Note: the PDK is modified. The flow below ran on IHP SG13G2 with a modified .lib file, in which the cells' delays, pin capacitances and power were randomly rescaled. The results are therefore not those of the original IHP SG13G2. The other PDK files (.lef, .gds, wire RC) are unchanged.

File: config.mk
export PLATFORM = ihp-sg13g2
export DESIGN_NAME = prog_clock_divider
export DESIGN_NICKNAME = d
export VERILOG_FILES = /design/src/rtl/clkdiv_pkg.sv /design/src/rtl/clkdiv_channel.sv /design/src/rtl/prog_clock_divider.sv
export SDC_FILE = /design/constraint.sdc
export NUM_CORES = 1
export LEC_CHECK = 0
export ABC_AREA = 1
export BUFFER_PORTS_ARGS = -buffer_cell sg13g2_buf_2
export CAP_MARGIN = 20
export CORE_AREA = 30 30 158 161
export DETAILED_ROUTE_END_ITERATION = 12
export DIE_AREA = 0 0 188 191
export LIB_FILES = /design/modified/sg13g2_stdcell_typ_1p20V_25C.lib
export PLACE_DENSITY = 0.88
export SYNTH_ARGS = -nofsm -noshare
export SYNTH_HDL_FRONTEND = slang
export SYNTH_HIERARCHICAL = 1
export SYNTH_SLANG_ARGS = --single-unit
File: constraint.sdc
create_clock -name CLK -period 3.8 [get_ports CLK]
set_clock_uncertainty 0.15 [all_clocks]
set_input_delay 0.57 -clock CLK [delete_from_list [all_inputs] [get_ports CLK]]
set_output_delay 0.57 -clock CLK [all_outputs]
set_load 0.01 [all_outputs]
File: src/rtl/clkdiv_pkg.sv
// Shared constants and helpers for the programmable clock divider.
package clkdiv_pkg;

  // Default counter / divisor width.
  localparam int DEF_DIV_W = 16;

  // Default half-period: 50 MHz in, 1 kHz out.
  localparam int DEF_HALF = 25000;

  // Nominal system clock frequency in Hz.
  localparam int unsigned CLK_HZ = 50_000_000;

  // Half-period in CLK cycles for an output frequency f (Hz); 0 for f == 0.
  function automatic int unsigned half_for_hz(input int unsigned f);
    if (f == 0) return 0;
    return CLK_HZ / (2 * f);
  endfunction

endpackage

File: src/rtl/clkdiv_channel.sv
// One divider channel: phase counter, active/shadow divisor, toggle, tick, pending.
module clkdiv_channel
  import clkdiv_pkg::*;
#(
  parameter int DIV_W        = DEF_DIV_W,
  parameter int DEFAULT_HALF = DEF_HALF
) (
  input  logic             clk,
  input  logic             rst,
  input  logic             en,
  input  logic             load,
  input  logic [DIV_W-1:0] div_in,
  output logic             clk_out,
  output logic             tick,
  output logic             pending
);

  logic [DIV_W-1:0] cnt_q, cnt_d;
  logic [DIV_W-1:0] active_q, active_d;
  logic [DIV_W-1:0] shadow_q, shadow_d;
  logic             clk_out_q, clk_out_d;
  logic             tick_q, tick_d;
  logic             pending_q, pending_d;
  logic             running;
  logic             terminal;

  // Next-state: counting/toggling, then divisor handover at phase boundaries.
  always_comb begin
    running     = en && (active_q != '0);
    terminal    = running && (cnt_q == (active_q - DIV_W'(1)));
    cnt_d       = cnt_q;
    active_d    = active_q;
    shadow_d    = shadow_q;
    clk_out_d   = clk_out_q;
    tick_d      = 1'b0;
    pending_d   = pending_q;

    if (running) begin
      if (terminal) begin
        cnt_d     = '0;
        clk_out_d = ~clk_out_q;
        // Only the low-to-high toggle produces a tick.
        tick_d    = ~clk_out_q;
      end else begin
        cnt_d = cnt_q + DIV_W'(1);
      end
    end else begin
      // Stopped or disabled: park in a full low phase so restart has no runt.
      cnt_d     = '0;
      clk_out_d = 1'b0;
    end

    if (load) begin
      if (terminal) begin
        // New divisor governs the phase that starts on this very edge.
        active_d  = div_in;
        shadow_d  = div_in;
        pending_d = 1'b0;
      end else begin
        // Latest write wins; applied once at the next boundary.
        shadow_d  = div_in;
        pending_d = 1'b1;
      end
    end else if (pending_q && (terminal || !running)) begin
      active_d  = shadow_q;
      pending_d = 1'b0;
    end
  end

  // State registers with asynchronous reset to the default divisor.
  always_ff @(posedge clk or posedge rst) begin
    if (rst) begin
      cnt_q     <= '0;
      active_q  <= DIV_W'(DEFAULT_HALF);
      shadow_q  <= DIV_W'(DEFAULT_HALF);
      clk_out_q <= 1'b0;
      tick_q    <= 1'b0;
      pending_q <= 1'b0;
    end else begin
      cnt_q     <= cnt_d;
      active_q  <= active_d;
      shadow_q  <= shadow_d;
      clk_out_q <= clk_out_d;
      tick_q    <= tick_d;
      pending_q <= pending_d;
    end
  end

  assign clk_out = clk_out_q;
  assign tick    = tick_q;
  assign pending = pending_q;

endmodule

File: src/rtl/prog_clock_divider.sv
// Multi-channel runtime-programmable clock divider top level.
module prog_clock_divider
  import clkdiv_pkg::*;
#(
  parameter int N_CH         = 2,
  parameter int DIV_W        = DEF_DIV_W,
  parameter int DEFAULT_HALF = DEF_HALF,
  parameter int SEL_W        = 3
) (
  input  logic             CLK,
  input  logic             RST,
  input  logic [N_CH-1:0]  EN,
  input  logic             DIV_LOAD,
  input  logic [SEL_W-1:0] DIV_SEL,
  input  logic [DIV_W-1:0] DIV_IN,
  output logic [N_CH-1:0]  CLK_OUT,
  output logic [N_CH-1:0]  TICK,
  output logic [N_CH-1:0]  PENDING
);

  // Load interface: DIV_LOAD is a single-cycle strobe with no back-pressure;
  // DIV_SEL/DIV_IN are sampled on the same edge. Out-of-range DIV_SEL decodes
  // to no channel, so such writes vanish without side effects.
  logic [N_CH-1:0] load_ch;

  // Decode the load strobe into one-hot per-channel strobes.
  always_comb begin
    load_ch = '0;
    for (int i = 0; i < N_CH; i++) begin
      load_ch[i] = DIV_LOAD && (DIV_SEL == SEL_W'(i));
    end
  end

  for (genvar g = 0; g < N_CH; g++) begin : g_ch
    clkdiv_channel #(
      .DIV_W        (DIV_W),
      .DEFAULT_HALF (DEFAULT_HALF)
    ) u_ch (
      .clk     (CLK),
      .rst     (RST),
      .en      (EN[g]),
      .load    (load_ch[g]),
      .div_in  (DIV_IN),
      .clk_out (CLK_OUT[g]),
      .tick    (TICK[g]),
      .pending (PENDING[g])
    );
  end

endmodule

File: ihp-sg13g2_excerpts/config.mk
# Some lines of ihp-sg13g2/config.mk
# A value set with ?= is a default, which the design's own settings replace.
export DONT_USE_CELLS += \
sg13g2_lgcp_1 \
sg13g2_sighold \
sg13g2_slgcp_1 \
sg13g2_dfrbp_2
export MIN_ROUTING_LAYER    ?= Metal2
export MAX_ROUTING_LAYER    ?= Metal5
File: ihp-sg13g2_excerpts/tech.lef
# Some lines of ihp-sg13g2/lef/sg13g2_tech.lef
LAYER Metal1
  TYPE ROUTING ;
  DIRECTION HORIZONTAL ;
  PITCH 0.42 ;
  WIDTH 0.16 ;
END Metal1
LAYER Metal2
  TYPE ROUTING ;
  DIRECTION VERTICAL ;
  PITCH 0.48 ;
  WIDTH 0.20 ;
END Metal2
LAYER Metal3
  TYPE ROUTING ;
  DIRECTION HORIZONTAL ;
  PITCH 0.42 ;
  WIDTH 0.20 ;
END Metal3
LAYER Metal4
  TYPE ROUTING ;
  DIRECTION VERTICAL ;
  PITCH 0.48 ;
  WIDTH 0.20 ;
END Metal4
LAYER Metal5
  TYPE ROUTING ;
  DIRECTION HORIZONTAL ;
  PITCH 0.42 ;
  WIDTH 0.20 ;
END Metal5
# Some lines of ihp-sg13g2/lef/sg13g2_stdcell.lef
SITE CoreSite
  CLASS CORE ;
  SIZE 0.48 BY 3.78 ;
END CoreSite
File: ihp-sg13g2_excerpts/setRC.tcl
# Some lines of ihp-sg13g2/setRC.tcl
# kohm/um and pF/um, for estimates until the routed wires are extracted.
set_layer_rc -layer Metal2 -resistance 2.53519E-03 -capacitance 1.69121E-04
set_layer_rc -layer Metal3 -resistance 1.54329E-03 -capacitance 1.82832E-04
set_layer_rc -layer Metal4 -resistance 6.31424E-04 -capacitance 1.66454E-04
set_layer_rc -layer Metal5 -resistance 6.84051E-04 -capacitance 8.57431E-05
set_wire_rc -signal -resistance 2.07259E-03 -capacitance 1.73072E-04
set_wire_rc -clock -resistance 2.48603E-03 -capacitance 1.44812E-04
File: ihp-sg13g2_excerpts/modified/cells.lib
/* modified .lib: these are not the original PDK's values */
/* An excerpt, not the whole library; the values are the modified ones that the flow read. Cells:
   for some kinds of gate, the type with the most total area after synthesis of the first run. It
   also covers part of the worst setup path after layout of the first run. Delay tables are given
   for some arcs of that path, cut to the rows and columns near its slews and loads. Further tables
   are examples, with their first few index points only. Other cells, attributes and tables are
   omitted. */
/* /design/modified/sg13g2_stdcell_typ_1p20V_25C.lib (modified) */
library (sg13g2_stdcell_typ_1p20V_25C) {
  delay_model : table_lookup;
  capacitive_load_unit (1,pf);
  leakage_power_unit : "1pW";
  time_unit : "1ns";
  voltage_unit : "1V";
  nom_voltage : 1.2;
  power_lut_template (POWER_7x7ds1) {
    variable_1 : input_transition_time;
    variable_2 : total_output_net_capacitance;
  }
  lu_table_template (TIMING_DELAY_7x7ds1) {
    variable_1 : input_net_transition;
    variable_2 : total_output_net_capacitance;
  }
  power_lut_template (passive_POWER_7x1ds1) {
    variable_1 : input_transition_time;
  }
  cell (sg13g2_a21oi_1) {
    area : 9.072;
    cell_leakage_power : 60.6728;
    pin (Y) {
      direction : "output";
      function : "!((A1*A2)+B1)";
      max_capacitance : 0.3;
    }
    pin (A1) {
      direction : "input";
      capacitance : 0.00226044;
    }
    pin (A2) {
      direction : "input";
      capacitance : 0.00228712;
    }
    pin (B1) {
      direction : "input";
      capacitance : 0.00215872;
    }
  }
  cell (sg13g2_a21oi_2) {
    area : 14.5152;
    pin (Y) {
      direction : "output";
      function : "!((A1*A2)+B1)";
      max_capacitance : 0.6;
      timing () {
        related_pin : "A2";
        timing_sense : negative_unate;
        timing_type : combinational;
        cell_rise (TIMING_DELAY_7x7ds1) {
          index_1 ("0.0966, 0.174, 0.3294");
          index_2 ("0.001, 0.0468");
          values ( \
            "0.102899, 0.286701", \
            "0.123841, 0.323165", \
            "0.150706, 0.387577" \
          );
        }
      }
    }
    pin (A1) {
      direction : "input";
      capacitance : 0.00435978;
    }
    pin (A2) {
      direction : "input";
      capacitance : 0.00456021;
    }
    pin (B1) {
      direction : "input";
      capacitance : 0.00423008;
    }
  }
  cell (sg13g2_and3_1) {
    area : 12.7008;
    cell_leakage_power : 105.597;
    pin (X) {
      direction : "output";
      function : "(A*B*C)";
      max_capacitance : 0.3;
      timing () {
        related_pin : "A";
        timing_sense : positive_unate;
        timing_type : combinational;
        cell_rise (TIMING_DELAY_7x7ds1) {
          index_1 ("0.0186, 0.0966");
          index_2 ("0.001, 0.0234");
          values ( \
            "0.122265, 0.225091", \
            "0.165512, 0.269032" \
          );
        }
      }
    }
    pin (A) {
      direction : "input";
      capacitance : 0.00185108;
    }
    pin (B) {
      direction : "input";
      capacitance : 0.00183552;
    }
    pin (C) {
      direction : "input";
      capacitance : 0.00184141;
    }
  }
  cell (sg13g2_buf_1) {
    area : 7.2576;
    cell_leakage_power : 90.4599;
    pin (X) {
      direction : "output";
      function : "A";
      max_capacitance : 0.3;
    }
    pin (A) {
      direction : "input";
      capacitance : 0.00219549;
    }
  }
  cell (sg13g2_buf_2) {
    area : 9.072;
    pin (X) {
      direction : "output";
      function : "A";
      max_capacitance : 0.6;
      timing () {
        related_pin : "A";
        timing_sense : positive_unate;
        timing_type : combinational;
        cell_fall (TIMING_DELAY_7x7ds1) {
          index_1 ("0.0966, 0.174, 0.3294");
          index_2 ("0.001, 0.0468");
          values ( \
            "0.129447, 0.212998", \
            "0.161172, 0.247256", \
            "0.205929, 0.298342" \
          );
        }
      }
    }
    pin (A) {
      direction : "input";
      capacitance : 0.00254068;
    }
  }
  cell (sg13g2_dfrbpq_1) {
    area : 48.9888;
    cell_leakage_power : 224.627;
    pin (Q) {
      direction : "output";
      function : "IQ";
      max_capacitance : 0.3;
    }
    pin (CLK) {
      direction : "input";
      capacitance : 0.00276968;
      internal_power () {
        rise_power (passive_POWER_7x1ds1) {
          index_1 ("0.0186, 0.0966");
          values ( \
            "0.0115991, 0.0111935" \
          );
        }
      }
    }
    pin (D) {
      direction : "input";
      capacitance : 0.00141962;
    }
    pin (RESET_B) {
      direction : "input";
      capacitance : 0.00508666;
    }
    ff (IQ,IQN) {
      clear : "RESET_B'";
      clocked_on : "CLK";
      next_state : "D";
    }
  }
  cell (sg13g2_dfrbpq_2) {
    area : 50.8032;
    pin (Q) {
      direction : "output";
      function : "IQ";
      max_capacitance : 0.6;
      timing () {
        related_pin : "CLK";
        timing_sense : non_unate;
        timing_type : rising_edge;
        cell_fall (TIMING_DELAY_7x7ds1) {
          index_1 ("0.0186, 0.0966, 0.174");
          index_2 ("0.001, 0.0468");
          values ( \
            "0.221839, 0.304795", \
            "0.271816, 0.354676", \
            "0.305485, 0.388339" \
          );
        }
      }
    }
    pin (CLK) {
      direction : "input";
      capacitance : 0.00277906;
    }
    pin (D) {
      direction : "input";
      capacitance : 0.00142328;
    }
    pin (RESET_B) {
      direction : "input";
      capacitance : 0.00513072;
    }
    ff (IQ,IQN) {
      clear : "RESET_B'";
      clocked_on : "CLK";
      next_state : "D";
    }
  }
  cell (sg13g2_inv_1) {
    area : 5.4432;
    cell_leakage_power : 48.5125;
    pin (Y) {
      direction : "output";
      function : "!(A)";
      max_capacitance : 0.3;
      timing () {
        related_pin : "A";
        timing_sense : negative_unate;
        timing_type : combinational;
        cell_rise (TIMING_DELAY_7x7ds1) {
          index_1 ("0.0186, 0.0966, 0.174");
          index_2 ("0.001, 0.0234, 0.039");
          values ( \
            "0.0300245, 0.123949, 0.18708", \
            "0.0581568, 0.185973, 0.251619", \
            "0.0722106, 0.235104, 0.308406" \
          );
        }
      }
    }
    pin (A) {
      direction : "input";
      capacitance : 0.0025807;
    }
  }
  cell (sg13g2_mux2_1) {
    area : 18.144;
    cell_leakage_power : 184.754;
    pin (X) {
      direction : "output";
      function : "(!S*A0)+(S*A1)";
      max_capacitance : 0.3;
      timing () {
        related_pin : "A0";
        timing_sense : positive_unate;
        timing_type : combinational;
        cell_rise (TIMING_DELAY_7x7ds1) {
          index_1 ("0.0186, 0.0966, 0.174");
          index_2 ("0.001, 0.0234, 0.039");
          values ( \
            "0.107312, 0.203237, 0.263532", \
            "0.155551, 0.251927, 0.312353", \
            "0.188377, 0.285966, 0.346587" \
          );
        }
      }
    }
    pin (A0) {
      direction : "input";
      capacitance : 0.00194638;
    }
    pin (A1) {
      direction : "input";
      capacitance : 0.00201923;
    }
    pin (S) {
      direction : "input";
      capacitance : 0.00353522;
    }
  }
  cell (sg13g2_nand2_1) {
    area : 7.2576;
    cell_leakage_power : 45.4975;
    pin (Y) {
      direction : "output";
      function : "!(A*B)";
      max_capacitance : 0.3;
      timing () {
        related_pin : "B";
        timing_sense : negative_unate;
        timing_type : combinational;
        cell_rise (TIMING_DELAY_7x7ds1) {
          index_1 ("0.0966, 0.174, 0.3294");
          index_2 ("0.001, 0.0234, 0.039");
          values ( \
            "0.0809667, 0.206883, 0.27592", \
            "0.102204, 0.260555, 0.337052", \
            "0.13028, 0.344644, 0.440205" \
          );
        }
      }
      internal_power () {
        related_pin : "B";
        rise_power (POWER_7x7ds1) {
          index_1 ("0.0186, 0.0966");
          index_2 ("0.001, 0.0234");
          values ( \
            "0.00153452, 0.00165058", \
            "0.00141451, 0.0015435" \
          );
        }
      }
    }
    pin (A) {
      direction : "input";
      capacitance : 0.00225103;
    }
    pin (B) {
      direction : "input";
      capacitance : 0.00232293;
    }
  }
  cell (sg13g2_nor2_1) {
    area : 7.2576;
    cell_leakage_power : 33.1694;
    pin (Y) {
      direction : "output";
      function : "!(A+B)";
      max_capacitance : 0.3;
    }
    pin (A) {
      direction : "input";
      capacitance : 0.00270621;
    }
    pin (B) {
      direction : "input";
      capacitance : 0.00259796;
    }
  }
  cell (sg13g2_nor2_2) {
    area : 10.8864;
    pin (Y) {
      direction : "output";
      function : "!(A+B)";
      max_capacitance : 0.3;
      timing () {
        related_pin : "A";
        timing_sense : negative_unate;
        timing_type : combinational;
        cell_rise (TIMING_DELAY_7x7ds1) {
          index_1 ("0.0186, 0.0966, 0.174, 0.3294");
          index_2 ("0.001, 0.0234");
          values ( \
            "0.065789, 0.177359", \
            "0.104756, 0.22862", \
            "0.124566, 0.268419", \
            "0.148031, 0.331467" \
          );
        }
      }
    }
    pin (A) {
      direction : "input";
      capacitance : 0.00516495;
    }
    pin (B) {
      direction : "input";
      capacitance : 0.00498784;
    }
  }
  cell (sg13g2_o21ai_1) {
    area : 9.072;
    cell_leakage_power : 87.3816;
    pin (Y) {
      direction : "output";
      function : "!((A1+A2)*B1)";
      max_capacitance : 0.3;
      timing () {
        related_pin : "A1";
        timing_sense : negative_unate;
        timing_type : combinational;
        cell_rise (TIMING_DELAY_7x7ds1) {
          index_1 ("0.0186, 0.0966, 0.174");
          index_2 ("0.001, 0.0234");
          values ( \
            "0.108283, 0.362276", \
            "0.154464, 0.414772", \
            "0.184492, 0.459699" \
          );
        }
      }
    }
    pin (A1) {
      direction : "input";
      capacitance : 0.00252866;
    }
    pin (A2) {
      direction : "input";
      capacitance : 0.00250545;
    }
    pin (B1) {
      direction : "input";
      capacitance : 0.00240722;
    }
  }
  cell (sg13g2_xnor2_1) {
    area : 14.5152;
    cell_leakage_power : 83.7498;
    pin (Y) {
      direction : "output";
      function : "!(A^B)";
      max_capacitance : 0.3;
      timing () {
        related_pin : "A";
        timing_sense : non_unate;
        timing_type : combinational;
        cell_rise (TIMING_DELAY_7x7ds1) {
          index_1 ("0.0186, 0.0966, 0.174");
          index_2 ("0.001, 0.0234");
          values ( \
            "0.0685391, 0.234883", \
            "0.103242, 0.275415", \
            "0.124799, 0.310422" \
          );
        }
      }
      internal_power () {
        related_pin : "B";
        rise_power (POWER_7x7ds1) {
          index_1 ("0.0186, 0.0966");
          index_2 ("0.001, 0.0234");
          values ( \
            "0.00930695, 0.00926827", \
            "0.00891244, 0.00909689" \
          );
        }
      }
    }
    pin (A) {
      direction : "input";
      capacitance : 0.00382282;
    }
    pin (B) {
      direction : "input";
      capacitance : 0.00346005;
    }
  }
}
# results with the modified .lib
After elaboration in Yosys (flattened, before gate mapping) --
Index checks and enable logic that the tools add are counted.
Cells by class: $add $sub $neg 4, equality and inequality tests 7, muxes and demuxes 24, bitwise gates (word level) 2, reduce and logical (&&, ||, !) cells 19
Operators by type and width (number):
- $mux W16 | 10
- $add A16 B1 Y16 const B | 2
- $eq A16 B16 Y1 | 2
- $reduce_bool A16 Y1 | 2
- $sub A16 B1 Y16 const B | 2
- $mux W1 | 14
- $logic_and A1 B1 Y1 | 8
- $ne A2 B2 Y1 const B | 4
- $reduce_and A2 Y1 | 2
- $reduce_bool A2 Y1 | 2
- $eq A3 B1 Y1 const B | 1
- $logic_not A3 Y1 | 1
- $logic_not A1 Y1 | 2
- $logic_or A1 B1 Y1 | 2
- $not A1 Y1 | 2
Word-level totals: flip-flop bits (word level) 102

Logic depth before layout (Yosys ltp) --
Gate-level depths: netlist of the first run.
depth in word-level cells 7, mapped depth 26

Modules after synthesis --
Netlist of the first run, hierarchy kept.
Modules (own cells, without submodules):
- clkdiv_channel | times used 2, cells each 308, area each 4791.8 µm², seq. area each 2498.4 µm²
- prog_clock_divider | times used 1, cells each 8, area each 70.8 µm², seq. area each 0.0 µm²

Worst setup path before layout of the first run --
No wires, ideal clock.
kind register -> register, start reg g_ch[0].u_ch.active_q[1], end reg g_ch[0].u_ch.active_q[6], setup time 0.168 ns, data arrival time 2.742 ns, required time 3.482 ns, path slack 0.741 ns, stages on the path, launching flop included 17, buffers on the path 1, period minus slack after synthesis 3.059 ns, path through dfrbpq_1 -> nor2_2 -> nand4_1 -> nor2b_2 -> nand4_1 -> nor2_2 -> nand3_1 -> xnor2_1 -> xnor2_1 -> nand3_1 -> nor3_2 -> nand2_2 -> a21oi_2 -> nand2_2 -> buf_4 -> nand2_1 -> nand2_1
On the way: cells in the longest elaborated chain, start to end 7
RTL lines:
- from (decl) | line clkdiv_channel.sv:19 | logic [DIV_W-1:0] active_q, active_d;
- from (signal assigned) | line clkdiv_channel.sv:74 | active_q <= DIV_W'(DEFAULT_HALF);
- from (signal assigned) | line clkdiv_channel.sv:81 | active_q <= active_d;
- $sub A16 B1 Y16 / $reduce_bool A16 Y1 (equally long branches) | line clkdiv_channel.sv:30, clkdiv_channel.sv:29
- $eq A16 B16 Y1 / $logic_and A1 B1 Y1 (equally long branches) | line clkdiv_channel.sv:30, clkdiv_channel.sv:29
- $logic_and A1 B1 Y1 / $logic_not A1 Y1 (equally long branches) | line clkdiv_channel.sv:30, clkdiv_channel.sv:64
- $logic_or A1 B1 Y1 | line clkdiv_channel.sv:64 | end else if (pending_q && (terminal || !running)) begin
- $logic_and A1 B1 Y1 | line clkdiv_channel.sv:64
- $reduce_bool A2 Y1 (no source line)
- $reduce_and A2 Y1 (no source line) *
Mark *: on every way between the ends. The rest lies on a longest branch, timed or not. A chain may end at the register's enable or synchronous reset.

Worst setup path in the final report of the first run --
start reg g_ch[1].u_ch.active_q[0], end reg g_ch[1].u_ch.active_q[8]
On the way: cells in the longest elaborated chain, start to end 7
RTL lines (line):
- from (decl) | clkdiv_channel.sv:19
- from (signal assigned) | clkdiv_channel.sv:74
- from (signal assigned) | clkdiv_channel.sv:81
- $sub A16 B1 Y16 / $reduce_bool A16 Y1 (equally long branches) | clkdiv_channel.sv:30, clkdiv_channel.sv:29
- $eq A16 B16 Y1 / $logic_and A1 B1 Y1 (equally long branches) | clkdiv_channel.sv:30, clkdiv_channel.sv:29
- $logic_and A1 B1 Y1 / $logic_not A1 Y1 (equally long branches) | clkdiv_channel.sv:30, clkdiv_channel.sv:64
- $logic_or A1 B1 Y1 | clkdiv_channel.sv:64
- $logic_and A1 B1 Y1 | clkdiv_channel.sv:64
- $reduce_bool A2 Y1 (no source line)
- $reduce_and A2 Y1 (no source line) *
Marks and branches as above.

Use of the excerpt's cells after synthesis of the first run --
Instances and area:
- dfrbpq_1 | number 102, area 4996.9 µm²
- nand2_1 | number 130, area 943.5 µm²
- xnor2_1 | number 56, area 812.9 µm²
- inv_1 | number 105, area 571.5 µm²
- mux2_1 | number 20, area 362.9 µm²
- nor2_1 | number 46, area 333.8 µm²
- a21oi_1 | number 14, area 127.0 µm²
- nor2_2 | number 10, area 108.9 µm²
- a21oi_2 | number 6, area 87.1 µm²
- buf_1 | number 12, area 87.1 µm²
- and3_1 | number 2, area 25.4 µm²
- o21ai_1 | number 2, area 18.1 µm²
- types not in the excerpt (13) | number 119, area 1179.4 µm²
- all cells | number 624, area 9654.4 µm²

Cell delays on the worst setup path of the routed design of the first run --
Extracted parasitics: loads include the wires, and delays are computed at the effective capacitance, not at the whole load.
Launch: kind register -> register, launch clock arrival 0.4606 ns
Arc by arc:
- dfrbpq_2 | arc CLK -> Q, edges rise -> fall, input wire delay 0.0000 ns, input transition 0.0518 ns, load 0.0198 pF, arc delay 0.2769 ns
- nor2_2 | arc A -> Y, edges fall -> rise, input wire delay 0.0003 ns, input transition 0.0571 ns, load 0.0103 pF, arc delay 0.1337 ns
- nand4_1 | arc B -> Y, edges rise -> fall, input wire delay 0.0001 ns, input transition 0.1104 ns, load 0.0046 pF, arc delay 0.2017 ns
- buf_2 | arc A -> X, edges fall -> fall, input wire delay 0.0000 ns, input transition 0.1464 ns, load 0.0164 pF, arc delay 0.1784 ns
- nor2b_2 | arc A -> Y, edges fall -> rise, input wire delay 0.0004 ns, input transition 0.0542 ns, load 0.0086 pF, arc delay 0.1066 ns
- nand4_1 | arc B -> Y, edges rise -> fall, input wire delay 0.0000 ns, input transition 0.0958 ns, load 0.0106 pF, arc delay 0.2720 ns
- nor2_2 | arc A -> Y, edges fall -> rise, input wire delay 0.0000 ns, input transition 0.2414 ns, load 0.0140 pF, arc delay 0.2279 ns
- nand3_1 | arc C -> Y, edges rise -> fall, input wire delay 0.0002 ns, input transition 0.1623 ns, load 0.0092 pF, arc delay 0.2348 ns
- xnor2_1 | arc A -> Y, edges fall -> fall, input wire delay 0.0001 ns, input transition 0.1621 ns, load 0.0068 pF, arc delay 0.1913 ns
- xnor2_1 | arc A -> Y, edges fall -> rise, input wire delay 0.0001 ns, input transition 0.0886 ns, load 0.0088 pF, arc delay 0.1592 ns
- nand3_1 | arc A -> Y, edges rise -> fall, input wire delay 0.0001 ns, input transition 0.1328 ns, load 0.0077 pF, arc delay 0.1917 ns
- nor3_2 | arc B -> Y, edges fall -> rise, input wire delay 0.0001 ns, input transition 0.1550 ns, load 0.0120 pF, arc delay 0.2544 ns
- nand2_2 | arc B -> Y, edges rise -> fall, input wire delay 0.0001 ns, input transition 0.1981 ns, load 0.0115 pF, arc delay 0.1622 ns
- a21oi_2 | arc A2 -> Y, edges fall -> rise, input wire delay 0.0001 ns, input transition 0.0989 ns, load 0.0272 pF, arc delay 0.2088 ns
- buf_1 | arc A -> X, edges rise -> rise, input wire delay 0.0001 ns, input transition 0.1830 ns, load 0.0230 pF, arc delay 0.2281 ns
- nand3_1 | arc A -> Y, edges rise -> fall, input wire delay 0.0001 ns, input transition 0.1349 ns, load 0.0052 pF, arc delay 0.1653 ns
- nand2_1 | arc B -> Y, edges fall -> rise, input wire delay 0.0000 ns, input transition 0.1286 ns, load 0.0042 pF, arc delay 0.1099 ns
At the end point: data arrival time 3.7655 ns, required time 3.9388 ns, path slack 0.1733 ns

# results with the modified .lib
==> metrics.md, run 1 <==
| Metric | Value |
|---|---|
| CTS Buffer Depth | 2 |
| Hold WC Path Type | input port to flip-flop |
| Crit path max fanout | 7 |
| Area delta synth->final | 10.8% |
| Buf+Inv Stages, Crit Path | 2 |
| Simple-gate portion of the synthesized area | 0.260 |
| Mux contribution to synthesized area | 0.0376 |
| Most frequent cells in the layout | nand2_1 (126), inv_1 (110), dfrbpq_1 (101) |
| Synth Register Bits | 102 |
| ANT cells | 0 |
| Worst ir drop on vdd | roughly 2.5 mV |
| Initial antenna violation count | 0 |
| Max-Cap Viols | 0 |
| Final net count | ~730 |
| Synth cell types | 25 |
| Fin. Hold Viols | 0 |
| Reg clk slew, reported paths | roughly 0.05 ns |
| Vias per cell | 5.64 |
| Hpwl dp | 11.7 mm |
| Worst skew pair latency | 0.46 ns |
| Pwr/cell area | around 260 nW/um^2 |
| CTS Buf Count | 17 |
| GP Congestion | ~0.46 |
| H-Tree Depth | 4 |
| Port bufs | 29 |
| Clock period minus worst slack | 3.63 ns |
| Die Y | 191 um |
| Hold Buf Count CTS | 0 |
| Largest net degree at the start of global routing | 17 |
| DR iter-0 viols | 148 |
| CP startpoint kind | flip-flop |
| DRC | 0 |
| Share of cells above drive strength 1 | 0.145 |
| Netlist Area Pre-Place | 9650 sq um |
| Status | complete, but fails checks |
| Post-Syn Instances | 624 |
| Final worst-path cycle share | 0.954 |
| CP required | 3.94 ns |
| Compound-Gate Fraction of Synth Area | 0.0241 |
| Post-synthesis xor/xnor area fraction | 0.0872 |
| Tap cells | 0 |
| WP data arrival | 3.77 ns |
| P_leak | about 230 nW |
| Clk sinks | ~100 |
| Filler Cells Inserted | roughly 780 |
| Placed inst area | 10,100 sq um |
| Design Area, Final | 10,700 sq um |
| Core footprint | 16,400 sq um |
| CTS tree | built |
| Max Slew Vio Count | 0 |
| Crit path max-delay cell type | dfrbpq_2 |
| Overall Global Routing Usage | 0.0564 |
| Max-fanout violation count | 1 |
| Most used cell, CP | nand3_1 |
| CP Capture Type | flip-flop |
| Most common cell after layout, fill and taps aside | nand2_1 |
| CP delay by family, top | simple AND/OR/NAND/NOR gates |
| # IOs | 30 |
| Finished Layout Cells | 716 |
| DRT antenna net count | 0 |
| Drt total wl | 15.1 mm |
| Failing checks | fanout limit |
| Vias | 4,041 |
| CP cell instances | nor2_2 > nand4_1 > buf_2 > nor2b_2 > nand4_1 > nor2_2 > nand3_1 > xnor2_1 > xnor2_1 > nand3_1 > nor3_2 > nand2_2 > a21oi_2 > buf_1 > nand3_1 > nand2_1 |
| Final setup fails | 0 |
| DRT Pass-1 Iters | 4 |
| Die area | 35,900 sq um |
| Fmax | ~0.28 GHz |
| Initial Util | 0.588 |
| Root Buffer | buf_4 |
| Ys Warns | 5 |
| Vias in the first global route | ~4k |
| Measured slew at the worst slew-check pin | around 0.33 ns |
| Largest family of logic cells by synthesized area | simple AND/OR/NAND/NOR gates |
| CP peak stage delay | approximately 0.28 ns |
| First-pass GRT wire length | 24.1 mm |
| Critical path type | flip-flop to flip-flop |
| Die width | ~190 um |
| Syn Area/Cell | 15.5 sq um |
| Slew headroom | 0.869 |
| Num rows | 34 |
| Congestion Overflow GR | 0 |
| Cells after DPL | 677 |
| Net Count, Synth | 648 |
| WL per Instance | ~21 um |
| RSZ-0062 raised after global routing | true |
| Seq/Total Area, Yosys | 0.518 |
## synthesized netlist by cell type (all sizes together)
library cell  count  share of area
nor3              6         0.0086
a21oi            20          0.022
nand4            10          0.011
xor2              2         0.0030
xnor2            56          0.084
inv             107          0.061
nor2b             4         0.0045
nor2             56          0.046
o21ai             2         0.0019
buf              14          0.012
nand2b            8         0.0075
nand3            72          0.068
mux2             20          0.038
dfrbpq          102           0.52
nand2           139           0.11
nor4              4         0.0045
and3              2         0.0026
## state kept, by name, indices dropped and copies added (netlist names)
| name | flops |
|---|---|
| g_ch.u_ch/pending | 2 |
| g_ch.u_ch/shadow_q | 32 |
| g_ch.u_ch/active_q | 32 |
| g_ch.u_ch/clk_out | 2 |
| g_ch.u_ch/tick | 2 |
| g_ch.u_ch/cnt_q | 32 |
## cell type report
type                    instances  area (sq um)  area share
clock buffers                  17           392      0.0366
clock inverters                10          54.4     0.00509
inverters                     107           599      0.0560
multi-input cells             401          3990       0.373
flip-flops and latches        102          5000       0.467
repair buffers                 79           662      0.0619
## logic make-up (layout without fill, tap and decap cells)
group,Yosys count,count (layout)
simple gates,301,301
buf+inv,121,213
flops,102,102
xor+xnor,58,58
compound gates,22,22
mux,20,20
## worst register-to-register path: stages, from the launching register on
cell and delay (ns):
dfrbpq_2 0.28, nor2_2 0.13, nand4_1 0.20, buf_2 0.18, nor2b_2 0.11, nand4_1 0.27, nor2_2 0.23, nand3_1 0.24
xnor2_1 0.19, xnor2_1 0.16, nand3_1 0.19, nor3_2 0.25, nand2_2 0.16, a21oi_2 0.21, buf_1 0.23, nand3_1 0.17
nand2_1 0.11
## repair_timing
action                                  4_1_cts  5_1_grt
endpoints found under the hold margin         0        0
gates resized for setup                       0       26
endpoints found under the setup margin        0       61
setup buffers                                 0       12
## worst paths after layout
| path | from | to | depth (start not counted) | slack, ns |
|---|---|---|---|---|
| worst max-delay path | g_ch[1].u_ch/active_q[0] | g_ch[1].u_ch/active_q[8] | 16 | 0.17 |
| worst min-delay path | DIV_IN[7] | g_ch[0].u_ch/shadow_q[7] | 2 | 0.17 |
| worst max register to register | g_ch[1].u_ch/active_q[0] | g_ch[1].u_ch/active_q[8] | 16 | 0.17 |
| worst min register to register | g_ch[0].u_ch/active_q[4] | g_ch[0].u_ch/active_q[4] | 2 | 0.27 |
| max in group asynchronous | RST | g_ch[0].u_ch/active_q[8] | 5 | 2.12 |
| min in group asynchronous | RST | g_ch[1].u_ch/shadow_q[7] | 2 | 0.44 |
## where the power goes
group          switching [mW]  internal (mW)
clock                   0.254          0.270
combinational           0.192          0.200
sequential             0.0771           1.77
## routing by layer
metal	global-route usage	vias to the layer above	wire, um
Metal1	-	2203	-
Metal3	0.0714	84	5020
Metal5	0	-	0
Metal2	0.163	1754	9430
Metal4	0.00248	0	612
## through the flow
step	util	hold slack, ns	setup WS [ns]	TNS (ns)	power (mW)
detailed placement	0.614	0.255	0.149	0	2.24
finish	0.652	0.174	0.173	0	2.76
CTS	0.641	0.157	0.101	0	2.76
global placement	0.614	0.250	0.430	0	2.21
floorplan	-	0.228	0.741	0	2.14
global route	0.652	0.139	-0.134	-1.64	2.87
Power figures use the tool's default switching activity.
==> run 2: changes to the inputs <==
--- a/config.mk
+++ b/config.mk
@@ -5,7 +5,7 @@
 export SDC_FILE = /design/constraint.sdc
 export NUM_CORES = 1
 export LEC_CHECK = 0
-export ABC_AREA = 1
+export ABC_AREA = 0
 export BUFFER_PORTS_ARGS = -buffer_cell sg13g2_buf_2
 export CAP_MARGIN = 20
 export CORE_AREA = 30 30 158 161
@@ -13,6 +13,7 @@
 export DIE_AREA = 0 0 188 191
 export LIB_FILES = /design/modified/sg13g2_stdcell_typ_1p20V_25C.lib
 export PLACE_DENSITY = 0.88
+export RECOVER_POWER = 50
 export SYNTH_ARGS = -nofsm -noshare
 export SYNTH_HDL_FRONTEND = slang
 export SYNTH_HIERARCHICAL = 1
# results with the modified .lib
==> run 2 against run 1 <==
The run still ends with fanout limit unresolved. Wire length rose by 4.1%. Highest routed layer unchanged. Cell count down 18%. Critical path type unchanged. Sequential cell count unchanged. Largest power group unchanged.
==> metrics.md, run 2 <==
| Metric | Value |
|---|---|
| Status | complete, but fails checks (unchanged) |
| Failing checks | fanout limit (unchanged) |
| Core footprint | 16,400 sq um (unchanged) |
| Worst slack, placed | 0.334 ns (was 0.149 ns) |
| Max-fanout violation count | 1 (unchanged) |
| P_leak | 240 nW (was 229 nW) |
| Vias in the first global route | 3,962 (was 4,010) |
| Hpwl dp | 11.8 mm (was 11.7 mm) |
| Die area | 35,900 sq um (unchanged) |
| DRT antenna net count | 0 (unchanged) |
| Largest net degree at the start of global routing | 17 (unchanged) |
| WL per Instance | 26.8 um (was 21.0 um) |
| Congestion Overflow GR | 0 (unchanged) |
| Num rows | 34 (unchanged) |
| Max-Cap Viols | 0 (unchanged) |
| Seq pwr share | 0.658 (was 0.669) |
| WP data arrival | 3.59 ns (was 3.77 ns) |
| Filler Cells Inserted | 758 (was 782) |
| Port bufs | 29 (unchanged) |
| # IOs | 30 (unchanged) |
| Fmax | 0.291 GHz (was 0.276 GHz) |
| Final setup fails | 0 (unchanged) |
| Regs by FF count | g_ch.u_ch/active_q (32), g_ch.u_ch/cnt_q (32), g_ch.u_ch/shadow_q (32) (unchanged) |
| Hold Buf Count CTS | 0 (unchanged) |
| Hold Slack | 0.179 ns (was 0.174 ns) |
| Final worst-path cycle share | 0.906 (was 0.954) |
| Register area | 5000 sq um (about the same) |
| Initial antenna violation count | 0 (unchanged) |
| Largest area contributor in the netlist | dfrbpq_1 (unchanged) |
| Primary FF master, synth | dfrbpq_1 (unchanged) |
| DR iter-0 viols | 167 (was 148) |
| Die Y | 191 um (unchanged) |
| Root Buffer | buf_4 (unchanged) |
| Gate power share | 0.163 (was 0.142) |
| Metal3 wire len | 6.57 mm (was 5.02 mm) |
| Most frequent cells in the layout | dfrbpq_1 (102), mux2_1 (62), buf_1 (44) (was nand2_1 (126), inv_1 (110), dfrbpq_1 (101)) |
| Synth Register Bits | 102 (unchanged) |
| Ys Warns | 5 (unchanged) |
| Crit path max fanout | 8 (was 7) |
| Measured slew at the worst slew-check pin | 0.443 ns (was 0.328 ns) |
| RSZ-0062 raised after global routing | false (was true) |
| Tap cells | 0 (unchanged) |
| Multi-input logic area | 4350 sq um (was 3990 sq um) |
| Area delta synth->final | 7.99% (was 10.8%) |
| Netlist Area Pre-Place | 9670 sq um (was 9650 sq um) |
| DRT Pass-1 Iters | 4 (unchanged) |
| H-Tree Depth | 4 (unchanged) |
| Overall Global Routing Usage | 0.0591 (was 0.0564) |
| CTS Buf Count | 17 (unchanged) |
| Cts repair resizes | 0 (unchanged) |
| Worst skew pair latency | 0.46 ns (about the same) |
| Syn Area/Cell | 19.2 sq um (was 15.5 sq um) |
| Slew headroom | 0.823 (was 0.869) |
| Critical path type | flip-flop to flip-flop (unchanged) |
| Clk sinks | 102 (unchanged) |
| Cell Int Power | 2.34 mW (was 2.24 mW) |
| Hold WC Path Type | input port to flip-flop (unchanged) |
| Final core utilization | 0.637 (was 0.652) |
| Worst ir drop on vdd | 2.17 mV (was 2.46 mV) |
| Most numerous cell in the Yosys netlist | dfrbpq_1 (was nand2_1) |
| Final net count | 602 (was 732) |
| Drt total wl | 15.7 mm (was 15.1 mm) |
| Pwr/cell area | 282 nW/um^2 (was 258 nW/um^2) |
| Synth cell types | 35 (was 25) |
| ANT cells | 0 (unchanged) |
| Clock network fraction of design power | 0.179 (was 0.190) |
| Max Slew Vio Count | 0 (unchanged) |
| DRT Metal2 WL | 8.45 mm (was 9.43 mm) |
| First-pass GRT wire length | 25.3 mm (was 24.1 mm) |
| Net Count, Synth | 528 (was 648) |
| Reg clk slew, reported paths | 0.05 ns (about the same) |
| Synth top area cells | dfrbpq_1 (52%), mux2_1 (12%), xor2_1 (3.9%) (was dfrbpq_1 (52%), nand2_1 (9.8%), xnor2_1 (8.4%)) |
| CP required | 3.95 ns (was 3.94 ns) |
| Final worst slack | 0.359 ns (was 0.173 ns) |
| Metal4 WL | 661 um (was 612 um) |
| CP Capture Type | flip-flop (unchanged) |
| Initial Util | 0.590 (was 0.588) |
| Post-Syn Instances | 504 (was 624) |
| Die width | 188 um (unchanged) |
| Fin. Hold Viols | 0 (unchanged) |
| Post CTS Setup Buffer Count | 0 (unchanged) |
| Most common cell after layout, fill and taps aside | dfrbpq_1 (was nand2_1) |
| GP Congestion | 0.536 (was 0.463) |
| Area share of the largest cell type after synthesis | 0.517 (was 0.518) |
| Psw | 0.609 mW (was 0.523 mW) |
| Synth cell count leaders | dfrbpq_1 (102), mux2_1 (62), nor2_1 (36), xor2_1 (26), nand2_1 (24) (was nand2_1 (130), inv_1 (105), dfrbpq_1 (102), nand3_1 (72), xnor2_1 (56)) |
| DRC | 0 (unchanged) |
| Vias per cell | 6.63 (was 5.64) |
| Share of cells above drive strength 1 | 0.130 (was 0.145) |
| Clock period minus worst slack | 3.44 ns (was 3.63 ns) |
| Vias | 3,886 (was 4,041) |
| Setup TNS | 0 ns (unchanged) |
| CTS tree | built (unchanged) |
| Sw Share | 0.206 (was 0.189) |
| CTS Buffer Depth | 2 (unchanged) |
| Overall power | 2.95 mW (was 2.76 mW) |
| CP startpoint kind | flip-flop (unchanged) |
| Seq/Total Area, Yosys | 0.517 (was 0.518) |
-- run 2: per-layer routing --
metal / share of wire / vias to the layer above / global-route usage
Metal1: - / 1982 / -
Metal2: 0.54 / 1757 / 0.155
Metal3: 0.42 / 147 / 0.0876
Metal4: 0.042 / 0 / 0.00261
Metal5: 0 / - / 0
-- run 2: cells by family (layout without fill, tap and decap cells) --
family	after synthesis	after routing	share of synthesized area
simple gates	215	215	0.216
flops	102	102	0.517
mux	62	62	0.116
compound gates	48	48	0.0514
xor+xnor	44	44	0.0660
buf+inv	33	115	0.0339
-- run 2: path summary, 6_finish.rpt --
check	start	endpoint	cells after the start	slack, ns
min in group asynchronous	RST	g_ch[0].u_ch/active_q[1]	2	0.40
hold / removal	DIV_IN[5]	g_ch[1].u_ch/shadow_q[5]	2	0.18
setup / recovery	g_ch[1].u_ch/active_q[1]	g_ch[1].u_ch/active_q[7]	11	0.36
setup reg to reg	g_ch[1].u_ch/active_q[1]	g_ch[1].u_ch/active_q[7]	11	0.36
max in group asynchronous	RST	g_ch[0].u_ch/cnt_q[15]	5	2.02
hold reg to reg	g_ch[1].u_ch/clk_out	g_ch[1].u_ch/tick	1	0.25
-- run 2: power by group through the flow --
| stage | registers, mW | logic, mW | clock network [mW] |
|---|---|---|---|
| 3_5_place_dp | 1.96 | 0.460 | 0 |
| 2_1_floorplan | 1.91 | 0.382 | 0 |
| 5_1_grt | 1.96 | 0.533 | 0.575 |
| 3_3_place_gp | 1.95 | 0.430 | 0 |
| 4_1_cts | 1.94 | 0.473 | 0.537 |
| 6_report | 1.94 | 0.482 | 0.527 |
-- run 2: critical path, cell delays in order, from the launching register on --
cell and delay [ns]:
dfrbpq_1 0.28, or2_1 0.34, nor4_2 0.45, buf_1 0.30
nand4_1 0.19, nand3b_1 0.14, and4_2 0.30, nand4_1 0.22
a22oi_1 0.18, buf_2 0.19, buf_1 0.25, mux2_1 0.29
-- run 2: area by class of cell --
type / instances / share of cell area
Timing Repair Buffer: 69 / 0.0528
Clock inverter: 10 / 0.00521
Multi-Input combinational cell: 369 / 0.416
Inverter: 19 / 0.00990
Sequential cell: 102 / 0.478
Clock buffer: 17 / 0.0375
-- run 2: stage by stage --
| stage | std cells | area, sq um |
|---|---|---|
| 2_1_floorplan | 504 | 9670 |
| 3_3_place_gp | 551 | 9950 |
| 3_5_place_dp | 551 | 9950 |
| 4_1_cts | 578 | 10400 |
| 5_1_grt | 586 | 10400 |
| 6_report | 586 | 10400 |
